File: src/rtl/key_debounce.sv
// rtl/key_debounce.sv - per-key synchroniser, stability filter and press pulse; DEBOUNCE_RELEASE_PULSE_EN adds KeyRelease
module key_debounce #(
  parameter  int WIDTH           = 2,
  parameter  int DEBOUNCE_CYCLES = 500000,
  localparam int CNT_W           = $clog2(DEBOUNCE_CYCLES + 1)
) (
  input  logic             CLK,
  input  logic             Rst,
  input  logic [WIDTH-1:0] Key,
  output logic [WIDTH-1:0] KeyState,
  output logic [WIDTH-1:0] KeyLevel
`ifdef DEBOUNCE_RELEASE_PULSE_EN
  ,
  output logic [WIDTH-1:0] KeyRelease
`endif
);

  // Count value at which the next differing sample is the D-th in a row.
  localparam logic [CNT_W-1:0] CNT_LAST = CNT_W'(DEBOUNCE_CYCLES - 1);

  logic [WIDTH-1:0] s1;
  logic [WIDTH-1:0] s2;
  logic [CNT_W-1:0] cnt [WIDTH];

  // Two-flop synchroniser; only s2 is ever looked at by the filter.
  always_ff @(posedge CLK) begin
    if (Rst) begin
      s1 <= '0;
      s2 <= '0;
    end else begin
      s1 <= Key;
      s2 <= s1;
    end
  end

  // Per-channel stability counter; a level change needs DEBOUNCE_CYCLES consecutive differing samples.
  always_ff @(posedge CLK) begin
    if (Rst) begin
      KeyLevel <= '0;
      KeyState <= '0;
`ifdef DEBOUNCE_RELEASE_PULSE_EN
      KeyRelease <= '0;
`endif
      for (int i = 0; i < WIDTH; i++) begin
        cnt[i] <= '0;
      end
    end else begin
      for (int i = 0; i < WIDTH; i++) begin
        KeyState[i] <= 1'b0;
`ifdef DEBOUNCE_RELEASE_PULSE_EN
        KeyRelease[i] <= 1'b0;
`endif
        if (s2[i] == KeyLevel[i]) begin
          cnt[i] <= '0;
        end else if (cnt[i] == CNT_LAST) begin
          KeyLevel[i] <= s2[i];
          cnt[i]      <= '0;
          KeyState[i] <= s2[i];
`ifdef DEBOUNCE_RELEASE_PULSE_EN
          KeyRelease[i] <= ~s2[i];
`endif
        end else begin
          cnt[i] <= cnt[i] + CNT_W'(1);
        end
      end
    end
  end

endmodule

File: config.mk
export PLATFORM = asap7
export DESIGN_NAME = key_debounce
export DESIGN_NICKNAME = d
export VERILOG_FILES = /design/src/rtl/key_debounce.sv
export SDC_FILE = /design/constraint.sdc
export NUM_CORES = 1
export LEC_CHECK = 0
export ABC_AREA = 1
export BUFFER_PORTS_ARGS = -buffer_cell BUFx3_ASAP7_75t_R
export CAP_MARGIN = 20
export CORE_ASPECT_RATIO = 1.2
export CORE_UTILIZATION = 65
export CORNER = WC
export CTS_CLUSTER_DIAMETER = 30
export DETAILED_ROUTE_END_ITERATION = 8
export GPL_TIMING_DRIVEN = 1
export HOLD_SLACK_MARGIN = 3.0
export PLACE_DENSITY = 0.85
export SLEW_MARGIN = 25
export SYNTH_ARGS = -nofsm -noshare
export SYNTH_HDL_FRONTEND = slang
export SYNTH_SLANG_ARGS = --single-unit
export TNS_END_PERCENT = 50
File: constraint.sdc
# times in ps, capacitances in fF
create_clock -name CLK -period 1175 [get_ports CLK]
set_clock_uncertainty 20 [all_clocks]
set_input_delay 117.5 -clock CLK [delete_from_list [all_inputs] [get_ports CLK]]
set_output_delay 117.5 -clock CLK [all_outputs]
set_load 2 [all_outputs]
# After elaboration in Yosys (flattened, before gate mapping)
# Memories as Yosys holds them, arrays and structs flattened.
# Cells that the tools add are included.
[totals] latch_bits=0 register_bits=8 ramBits=38 n_memories=1 out_inout_bits=4 mem_bits_ro=0
[op_classes] n_mul=0 muxes=30 div=0 eq_ne=4 order_cmp=0 bitwise=10 shift=0 n_addsub=2 reduce_logical=4
[memory_table] memory="cnt" depth=2 word_bits=19 read_ports=2 rd_clocked_by_memory_dff=0 wr=2 line="23" source="logic [CNT_W-1:0] cnt [WIDTH];"
[ops] cell="$mux W19" count=6
[ops] cell="$add A19 B1 Y19 const B" count=2
[ops] cell="$eq A19 B19 Y1 const B" count=2
[ops] cell="$mux W1" count=24
[ops] cell="$or A1 B1 Y1" count=6
[ops] cell="$reduce_or A3 Y1" count=2
[ops] cell="$not A1 Y1" count=4
[ops] cell="$reduce_and A2 Y1" count=2
[ops] cell="$eq A1 B1 Y1" count=2

# Depth between registers and ports, before layout
# Gate-level depths: netlist (run 1).
[logic_depth] word_depth=7 depth_mapped=8

# Worst setup path after synthesis (run 1)
# OpenSTA, ideal clock, no wires.
[synth_path] path_type="reg2reg" start="mem cnt[1][0] in the netlist's numbering" end="mem cnt[1][3] in the netlist's numbering" setup_slack_ps=785.4 arrival_time_ps=340.8 path_stages_with_launch=7 setup_ps=28.7 n_path_buf=1 cell_sequence="DFFHQNx1 NOR2x2 NAND3x2 NOR3x1 AOI21x1 BUFx6f AND3x4"
[synth_rtl] element="start: declaration" line="23"

==> flow_summary_export.csv, run 1 <==
group,metric,value,unit
yosys,yosys_register_bits,46,
routing,first_pass_iters,3,
clocking,cts_buffer_depth,2,
sta,setup_violations,0,
sta,tightest_slew,192.0,ps
die,die_w,8.922,um
routing,routed_wl,490,um
worst_setup_path,crit_path_end_kind,"flip-flop",
die,fp.dieH,10.31,um
sta,rsz0062_at_grt,"no",
grt,grt_usage,0.07184,
worst_setup_path,crit_chain,"NOR2x2 > NAND3x2 > NOR3x1 > AOI21x1 > INVx2 > AOI21x1",
worst_setup_path,required,1215,ps
routing,ant_nets,0,
grt,grt_pass1_vias,2158,
worst_setup_path,critical_path_class,"flip-flop to flip-flop",
yosys,yosys_warnings,1,
clocking,cts_made_buffers,5,
clocking,cts_sinks,46,
place,dpl.hpwl,392.7,um
layout,final_cell_mix,"NAND2x1 (55), NOR2x1 (49), DFFHQNx1 (46)",
sta,fin_crit_sh,0.4106,
layout,num_antenna_cells,0,
sta,finalCriticalPeriod,482.5,ps
routing,avgRoutedWirePerCell,1.332,um
layout,final_cells,368,
layout,layout-drive-gt1-share,0.1948,
sta,hold_viol,0,
routing,routed-via-count,2150,
place,port_buffers,7,
grt,grt_pass1_wl,856,um
clocking,clock_latency,82,ps
clocking,root_buffer,"BUFx2",
worst_setup_path,start_kind,"flip-flop",
yosys,seq_area_frac_synth,0.3588,
outcome,status,"completed",
grt,grt_max_degree,17,
die,core.rowCount,30,
clocking,cts.clk_slew.worst_paths,63,ps
job,drv_cap,0,
grt,grt-ovfl-total,0,
yosys,ys_types,25,
worst_hold_path,hold_path_class,"primary input to flip-flop",
clocking,cts_tree,"done",
layout,syn_to_final_growth,6.553,%
clocking,cts_setup_buffers,0,
die,coreArea,55.55,um2
place,gp_congestion,0.5584,
routing,drc,0,
routing,drtIter0Drc,21,
layout,layout.nets,312,
yosys,synthFlopType,"DFFHQNx1",
die,start_util,0.6730,
yosys,synth_fp_nets,302,
yosys,syn_avg_cell_area,0.1254,um2
clocking,cts-htree-levels,2,
die,die_area,91.95,um2
yosys,async_flop_share,0,
yosys,syn-cell-area,37.38,um2
power,p_leak,454.8,nW
power,irDropWorstVdd,0.0005027,V
sta,fmax,2.073,GHz
clocking,cts_hold_buf,0,
sta,slew_headroom,0.3999,
worst_setup_path,crit_path_top_delay_cell,"DFFHQNx1",
worst_setup_path,max_stage_delay,118,ps
routing,vias_per_cell,5.842,
power,power_density,1365,mW/mm2
sta,fin_setup_tns,0,ps
worst_setup_path,arrival,522,ps
worst_setup_path,critPathMostFrequentCell,"AOI21x1",
yosys,syn_inst,298,
die,ios,8,
place,dp_cells,361,
worst_setup_path,path_max_fanout,14,
clocking,cts_resized,0,
sta,drv_slew,0,
layout,layout_commonest_cell,"NAND2x1",
==> per-stage QoR <==
| stage | util | power, mW | setup WS (ps) | cell area, um2 | hold WS [ps] |
|---|---|---|---|---|---|
| 2_1_floorplan | - | 0.03967 | 785.4 | 37.38 | 50.88 |
| 3_3_place_gp | 0.7071 | 0.03979 | 712.0 | 39.28 | 51.84 |
| 3_5_place_dp | 0.7071 | 0.03981 | 703.8 | 39.28 | 51.48 |
| 4_1_cts | 0.7171 | 0.05456 | 690.3 | 39.83 | 24.15 |
| 5_1_grt | 0.7171 | 0.05563 | 668.0 | 39.83 | 19.17 |
| 6_report | 0.7171 | 0.05436 | 692.5 | 39.83 | 25.42 |
==> worst paths after layout <==
kind | from | endpoint | slack, ps | depth (start not counted)
worst max register to register | cnt[1][0] | cnt[1][18] | 693 | 6
worst min register to register | s1[1] | s2[1] | 43 | 1
worst max-delay path | cnt[1][0] | cnt[1][18] | 693 | 6
worst min-delay path | Rst | s2[1] | 25 | 2
==> per-layer routing <==
metal	GRT usage	wire (um)	share of wire
M7	0	0	0
M6	0	0	0
M5	0.02126	13	0.027
M4	0.02099	23	0.047
M3	0.1661	277	0.57
M2	0.1353	176	0.36
==> Yosys cell counts (4+ instances only) <==
library cell / count / area (um2)
AOI21x1: 11 / 1.283
OR4x1: 4 / 0.4082
INVx1: 37 / 1.618
AND3x4: 5 / 1.021
OAI21x1: 8 / 0.9331
AND3x1: 18 / 1.575
NAND3x1: 9 / 1.443
NOR3x1: 5 / 0.8019
AND2x2: 17 / 1.487
NOR2x1: 49 / 4.287
OR2x2: 4 / 0.3499
DFFHQNx1: 46 / 13.41
NAND2x1: 55 / 4.811
XOR2x2: 8 / 1.283
==> cells by family after synthesis <==
group,count (synthesis),synth area share
and+or+nand+nor,176,0.4700
buffers and inverters,43,0.05889
AOI/OAI and AO/OA,23,0.06942
DFF,46,0.3588
xor gates and xnor gates,10,0.04290
==> where the power goes <==
part / internal (mW) / switching (mW)
clock: 0.00494 / 0.0112
sequential: 0.0364 / 0.000154
combinational: 0.000551 / 0.000698
total: 0.0419 / 0.0120
==> layout make-up <==
| type | instances | area, um2 |
|---|---|---|
| Fill cell | 290 | 15.72 |
| Clock buffer | 6 | 0.4811 |
| Sequential cell | 46 | 13.41 |
| Timing Repair Buffer | 7 | 0.6124 |
| Tap cell | 60 | 1.750 |
| Inverter | 39 | 1.735 |
| Multi-Input combinational cell | 209 | 21.77 |
| Clock inverter | 1 | 0.07290 |
==> state kept, by name, indices dropped and copies added, names as in the netlist <==
signal and count:
s1 2, KeyState 2, cnt 38, KeyLevel 2
s2 2
==> worst max-delay path, delay by kind of cell, from the launching register on <==
family | cells | cell delay [ps]
compound gates | 2 | 125
buf+inv | 1 | 69
simple gates | 3 | 124
flops | 1 | 118
No activity file was read; power rests on OpenSTA's default activity.
==> inputs of run 2 (changes only) <==
--- a/config.mk
+++ b/config.mk
@@ -9,13 +9,13 @@
 export BUFFER_PORTS_ARGS = -buffer_cell BUFx3_ASAP7_75t_R
 export CAP_MARGIN = 20
 export CORE_ASPECT_RATIO = 1.2
-export CORE_UTILIZATION = 65
+export CORE_UTILIZATION = 62
 export CORNER = WC
 export CTS_CLUSTER_DIAMETER = 30
 export DETAILED_ROUTE_END_ITERATION = 8
 export GPL_TIMING_DRIVEN = 1
 export HOLD_SLACK_MARGIN = 3.0
-export PLACE_DENSITY = 0.85
+export PLACE_DENSITY = 0.82
 export SLEW_MARGIN = 25
 export SYNTH_ARGS = -nofsm -noshare
 export SYNTH_HDL_FRONTEND = slang
==> constraint.sdc (replaced) <==
# times in ps, capacitances in fF
create_clock -name CLK -period 490 [get_ports CLK]
set_clock_uncertainty 20 [all_clocks]
set_input_delay 49 -clock CLK [delete_from_list [all_inputs] [get_ports CLK]]
set_output_delay 49 -clock CLK [all_outputs]
set_load 2 [all_outputs]
==> flow_summary_export.csv, run 2 (synthesis results as in run 1) <==
group,metric,value,unit
power,power_density,3947,mW/mm2
clocking,cts-htree-levels,2,
routing,routed-via-count,2179,
sta,slew_headroom,0.6040,
place,gp_congestion,0.5412,
power,p_leak,492.4,nW
die,coreArea,58.76,um2
sta,drv_slew,0,
sta,hold_viol,0,
grt,grt_max_degree,17,
grt,grt_pass1_wl,887,um
worst_setup_path,required,546,ps
clocking,root_buffer,"BUFx2",
routing,routed_wl,515,um
clocking,cts_tree,"done",
clocking,cts_resized,0,
sta,fmax,2.159,GHz
clocking,clock_latency,89,ps
job,drv_cap,0,
die,die_area,95.48,um2
die,fp.dieH,10.51,um
place,placed_cell_area,39.77,um2
place,dpl.hpwl,390.1,um
worst_setup_path,path_max_fanout,9,
clocking,cts_sinks,46,
layout,layout_commonest_cell,"NAND2x1",
place,port_buffers,7,
layout,syn_to_final_growth,12.13,%
worst_setup_path,crit_path_top_delay_cell,"DFFHQNx1",
clocking,cts_setup_buffers,0,
layout,design_area,41.92,um2
layout,layout.nets,326,
layout,num_antenna_cells,0,
sta,tightest_slew,126.7,ps
clocking,cts_made_buffers,5,
worst_setup_path,crit_path_end_kind,"flip-flop",
worst_hold_path,hold_path_class,"primary input to flip-flop",
sta,fin_crit_sh,0.9451,
layout,layout-drive-gt1-share,0.2322,
routing,first_pass_iters,3,
die,ios,8,
worst_setup_path,max_stage_delay,122,ps
grt,grt-ovfl-total,0,
worst_setup_path,critical_path_class,"flip-flop to flip-flop",
die,core.rowCount,31,
routing,drtIter0Drc,18,
worst_setup_path,cpLargestDelayFamily,"simple AND/OR/NAND/NOR gates",
routing,drc,0,
sta,setup_violations,0,
worst_setup_path,crit_chain,"NOR2x2 > NAND3x2 > NOR3x1 > AOI21x1 > BUFx2 > AND3x4",
grt,grt_pass1_vias,2208,
worst_setup_path,cp_num_buf_inv,1,
sta,fin_setup_tns,0,ps
layout,fill_cells,313,
worst_setup_path,arrival,519,ps
clocking,cts.clk_slew.worst_paths,76,ps
die,start_util,0.6362,
sta,finalCriticalPeriod,463.1,ps
clocking,cts_buffer_depth,2,
grt,grt_usage,0.07241,
outcome,status,"completed",
routing,avgRoutedWirePerCell,1.338,um
routing,vias_per_cell,5.660,
power,irDropWorstVdd,0.001298,V
worst_setup_path,start_kind,"flip-flop",
routing,ant_nets,0,
die,die_w,9.088,um
layout,largest_reg_flops,38,
layout,regMostFlops,"cnt",
sta,rsz0062_at_grt,"no",
layout,final_cell_mix,"NAND2x1 (55), NOR2x1 (49), DFFHQNx1 (46)",
## run 2: cell count changes in the layout (fill, tap and decap cells not counted), sizes merged
cell	previous run	this run
BUF	13	28
CKINVDC	0	1
INV	40	39
## run 2: through the flow
stage                     setup slack, ps  hold slack, ps  instances  power, mW    util
after CTS                           31.46           5.767        385     0.1657  0.7134
after floorplan                     100.4           39.95        298    0.09451       -
final                               26.90           5.854        385     0.1654  0.7134
after global routing                11.60           3.175        385     0.1685  0.7134
after global placement              46.41           51.33        369    0.09496  0.6769
after detailed placement            38.01           52.30        369    0.09499  0.6769
## run 2: final timing paths
kind,from,endpoint,slack [ps],depth (start not counted)
worst min register to register,s1[0],s2[0],51,1
worst min-delay path,Key[1],s1[1],6,4
worst max register to register,cnt[1][0],cnt[1][2],27,6
worst max-delay path,cnt[1][0],cnt[1][2],27,6
## run 2: final cells by class
class / instances / area (um2) / share of cell area
Inverter: 39 / 1.735 / 0.04139
Clock buffer: 7 / 1.239 / 0.02957
Multi-Input combinational cell: 209 / 21.77 / 0.5193
Sequential cell: 46 / 13.41 / 0.3200
Clock inverter: 1 / 0.3208 / 0.007652
Tap cell: 62 / 1.808 / 0.04313
Timing Repair Buffer: 21 / 1.633 / 0.03896
## run 2: power by group
part           total, mW  internal (mW)  switching (mW)
Combinational    0.00437        0.00202         0.00200
Sequential        0.0879         0.0874        0.000368
Clock             0.0732         0.0418          0.0314
Total              0.165          0.131          0.0338
## run 2: routing by layer
metal	global-route usage	vias up	wire length [um]
M1	-	971	-
M2	0.1424	1154	192
M3	0.1668	44	293
M4	0.01881	10	19
M5	0.01919	0	9
M6	0	0	0
M7	0	-	0
## run 2: timing repair
action                                 CTS  global route
hold buffers                             8             0
endpoints found under the hold margin    7             0
setup endpoints to repair                0             0
## run 2: worst register-to-register path, stage by stage, from the launching register on
cell	delay, ps
DFFHQNx1	122
NOR2x2	45
NAND3x2	48
NOR3x1	33
AOI21x1	67
BUFx2	71
AND3x4	45
==> inputs of run 3 (changes only) <==
--- a/config.mk
+++ b/config.mk
@@ -9,13 +9,13 @@
 export BUFFER_PORTS_ARGS = -buffer_cell BUFx3_ASAP7_75t_R
 export CAP_MARGIN = 20
 export CORE_ASPECT_RATIO = 1.2
-export CORE_UTILIZATION = 62
+export CORE_UTILIZATION = 56
 export CORNER = WC
 export CTS_CLUSTER_DIAMETER = 30
 export DETAILED_ROUTE_END_ITERATION = 8
 export GPL_TIMING_DRIVEN = 1
 export HOLD_SLACK_MARGIN = 3.0
-export PLACE_DENSITY = 0.82
+export PLACE_DENSITY = 0.78
 export SLEW_MARGIN = 25
 export SYNTH_ARGS = -nofsm -noshare
 export SYNTH_HDL_FRONTEND = slang
==> constraint.sdc (replaced) <==
# times in ps, capacitances in fF
create_clock -name CLK -period 390 [get_ports CLK]
set_clock_uncertainty 20 [all_clocks]
set_input_delay 39 -clock CLK [delete_from_list [all_inputs] [get_ports CLK]]
set_output_delay 39 -clock CLK [all_outputs]
set_load 2 [all_outputs]
==> flow_summary_export.csv, run 3 (synthesis results as in run 1) <==
group,metric,value,unit
clocking,cts_buffer_depth,2,
power,switching_power,37.36,uW
routing,drtIter0Drc,11,
die,die_w,9.458,um
worst_setup_path,start_kind,"flip-flop",
worst_hold_path,hold_path_class,"primary input to flip-flop",
grt,grt_pass1_vias,2173,
grt,grt-ovfl-total,0,
clocking,cts_tree,"done",
sta,slew_headroom,0.7108,
job,drv_cap,0,
worst_setup_path,required,434,ps
layout,syn_to_final_growth,15.87,%
routing,vias_per_cell,5.649,
worst_setup_path,ff2ff_path_depth,7,
routing,routed_wl,532,um
worst_setup_path,arrival,421,ps
sta,finalCriticalPeriod,377.3,ps
power,irDropWorstVdd,0.001390,V
layout,largest_reg_flops,38,
layout,regMostFlops,"cnt",
die,coreArea,63.92,um2
power,combPwrFrac,0.038,
place,port_buffers,7,
power,intPower,127.6,uW
layout,layout_commonest_cell,"NAND2x1",
worst_setup_path,reg2reg_slack,13,ps
clocking,clock_latency,84,ps
outcome,status,"completed",
power,p_leak,530.4,nW
die,die_area,103.6,um2
clocking,cts-htree-levels,2,
worst_hold_path,min-delay-start,"Rst",
grt,grt_max_degree,14,
worst_setup_path,rr_endpoint,"cnt[1][13]",
clocking,cts_made_buffers,5,
layout,layout.nets,356,
die,ios,8,
worst_hold_path,worstHoldEndpoint,"s2[1]",
layout,layout-drive-gt1-share,0.2983,
worst_setup_path,critical_path_class,"flip-flop to flip-flop",
sta,hold_viol,0,
clocking,root_buffer,"BUFx2",
sta,tightest_slew,92.53,ps
worst_setup_path,timing.rr.start,"cnt[1][5]",
routing,avgRoutedWirePerCell,1.279,um
layout,final_cell_mix,"NAND2x1 (55), NOR2x1 (49), DFFHQNx1 (46)",
sta,drv_slew,0,
power,clkPwrFrac,0.296,
power,switching_share,0.2257,
sta,fin_setup_tns,0,ps
place,dpl.hpwl,412,um
routing,ant_nets,0,
worst_setup_path,crit_path_end_kind,"flip-flop",
die,fp.dieH,10.95,um
sta,fmax,2.650,GHz
sta,rsz0062_at_grt,"yes",
power,seq_power_share,0.665,
routing,drc,0,
routing,first_pass_iters,3,
die,start_util,0.5848,
routing,routed-via-count,2350,
clocking,cts.clk_slew.worst_paths,63,ps
layout,utilization,0.6777,
power,power_density,3821,mW/mm2
grt,grt_usage,0.06648,
sta,fin_crit_sh,0.9674,
grt,grt_pass1_wl,903,um
worst_hold_path,min_delay_path_depth,5,
worst_setup_path,path_max_fanout,5,
clocking,cts_sinks,46,
die,core.rowCount,32,
sta,setup_violations,0,
place,gp_congestion,0.5429,
layout,num_antenna_cells,0,
[run 3: power by group through the flow]
stage	sequential, mW	combinational [mW]	clock, mW
final	0.110	0.00633	0.0491
after global routing	0.110	0.00665	0.0529
after CTS	0.110	0.00581	0.0495
after detailed placement	0.115	0.00466	0
after global placement	0.115	0.00464	0
after floorplan	0.115	0.00375	0
[run 3: through the flow]
step                instances  power [mW]  setup slack [ps]  hold slack [ps]  instance area (um2)
finish                    416      0.1655             12.71            26.63                43.32
global route              416      0.1698            -6.395            25.23                43.32
CTS                       404      0.1655             1.538            4.773                42.35
detailed placement        387      0.1195             4.944            49.12                41.06
global placement          387      0.1195             9.989            49.00                41.06
floorplan                 298      0.1186            0.4392            29.95                37.38
[run 3: worst max-delay path by stage]
stage | startpoint | end | cells past startpoint
after floorplan | cnt[1][0] | cnt[1][3] | 6
after global placement | cnt[0][4] | cnt[0][11] | 6
after detailed placement | cnt[0][4] | cnt[0][11] | 6
after CTS | cnt[1][2] | cnt[1][13] | 6
after global routing | cnt[1][5] | cnt[1][13] | 7
final | cnt[1][5] | cnt[1][13] | 7
[run 3: timing repair]
item,CTS,global route
endpoints found under the setup margin,1,25
endpoints found under the hold margin,7,2
setup buffers,2,10
pin swaps,0,3
resized for setup,0,3
hold buffers,8,2
[run 3: area by class of cell]
cell class	instances	area, um2
Fill cell	330	20.60
Clock buffer	6	0.4811
Clock inverter	1	0.07290
Timing Repair Buffer	51	3.966
Sequential cell	46	13.41
Inverter	39	1.750
Multi-Input combinational cell	209	21.77
Tap cell	64	1.866
[run 3: layer usage]
metal  GRT usage  up-vias  routed length, um  part of all wire
M1             -     1030                  -                 -
M2        0.1562     1257                236              0.44
M3        0.1331       57                258              0.48
M4       0.01801        6                 31             0.058
M5       0.01570        0                  6             0.011
M6             0        0                  0                 0
M7             0        -                  0                 0
[run 3: critical path, stage by stage (launching register included)]
cell	delay [ps]
DFFHQNx1	116
NOR2x1	39
NAND2x1	21
NOR2x1	30
NAND2x1	25
BUFx2	41
OAI21x1	22
AND3x4	42
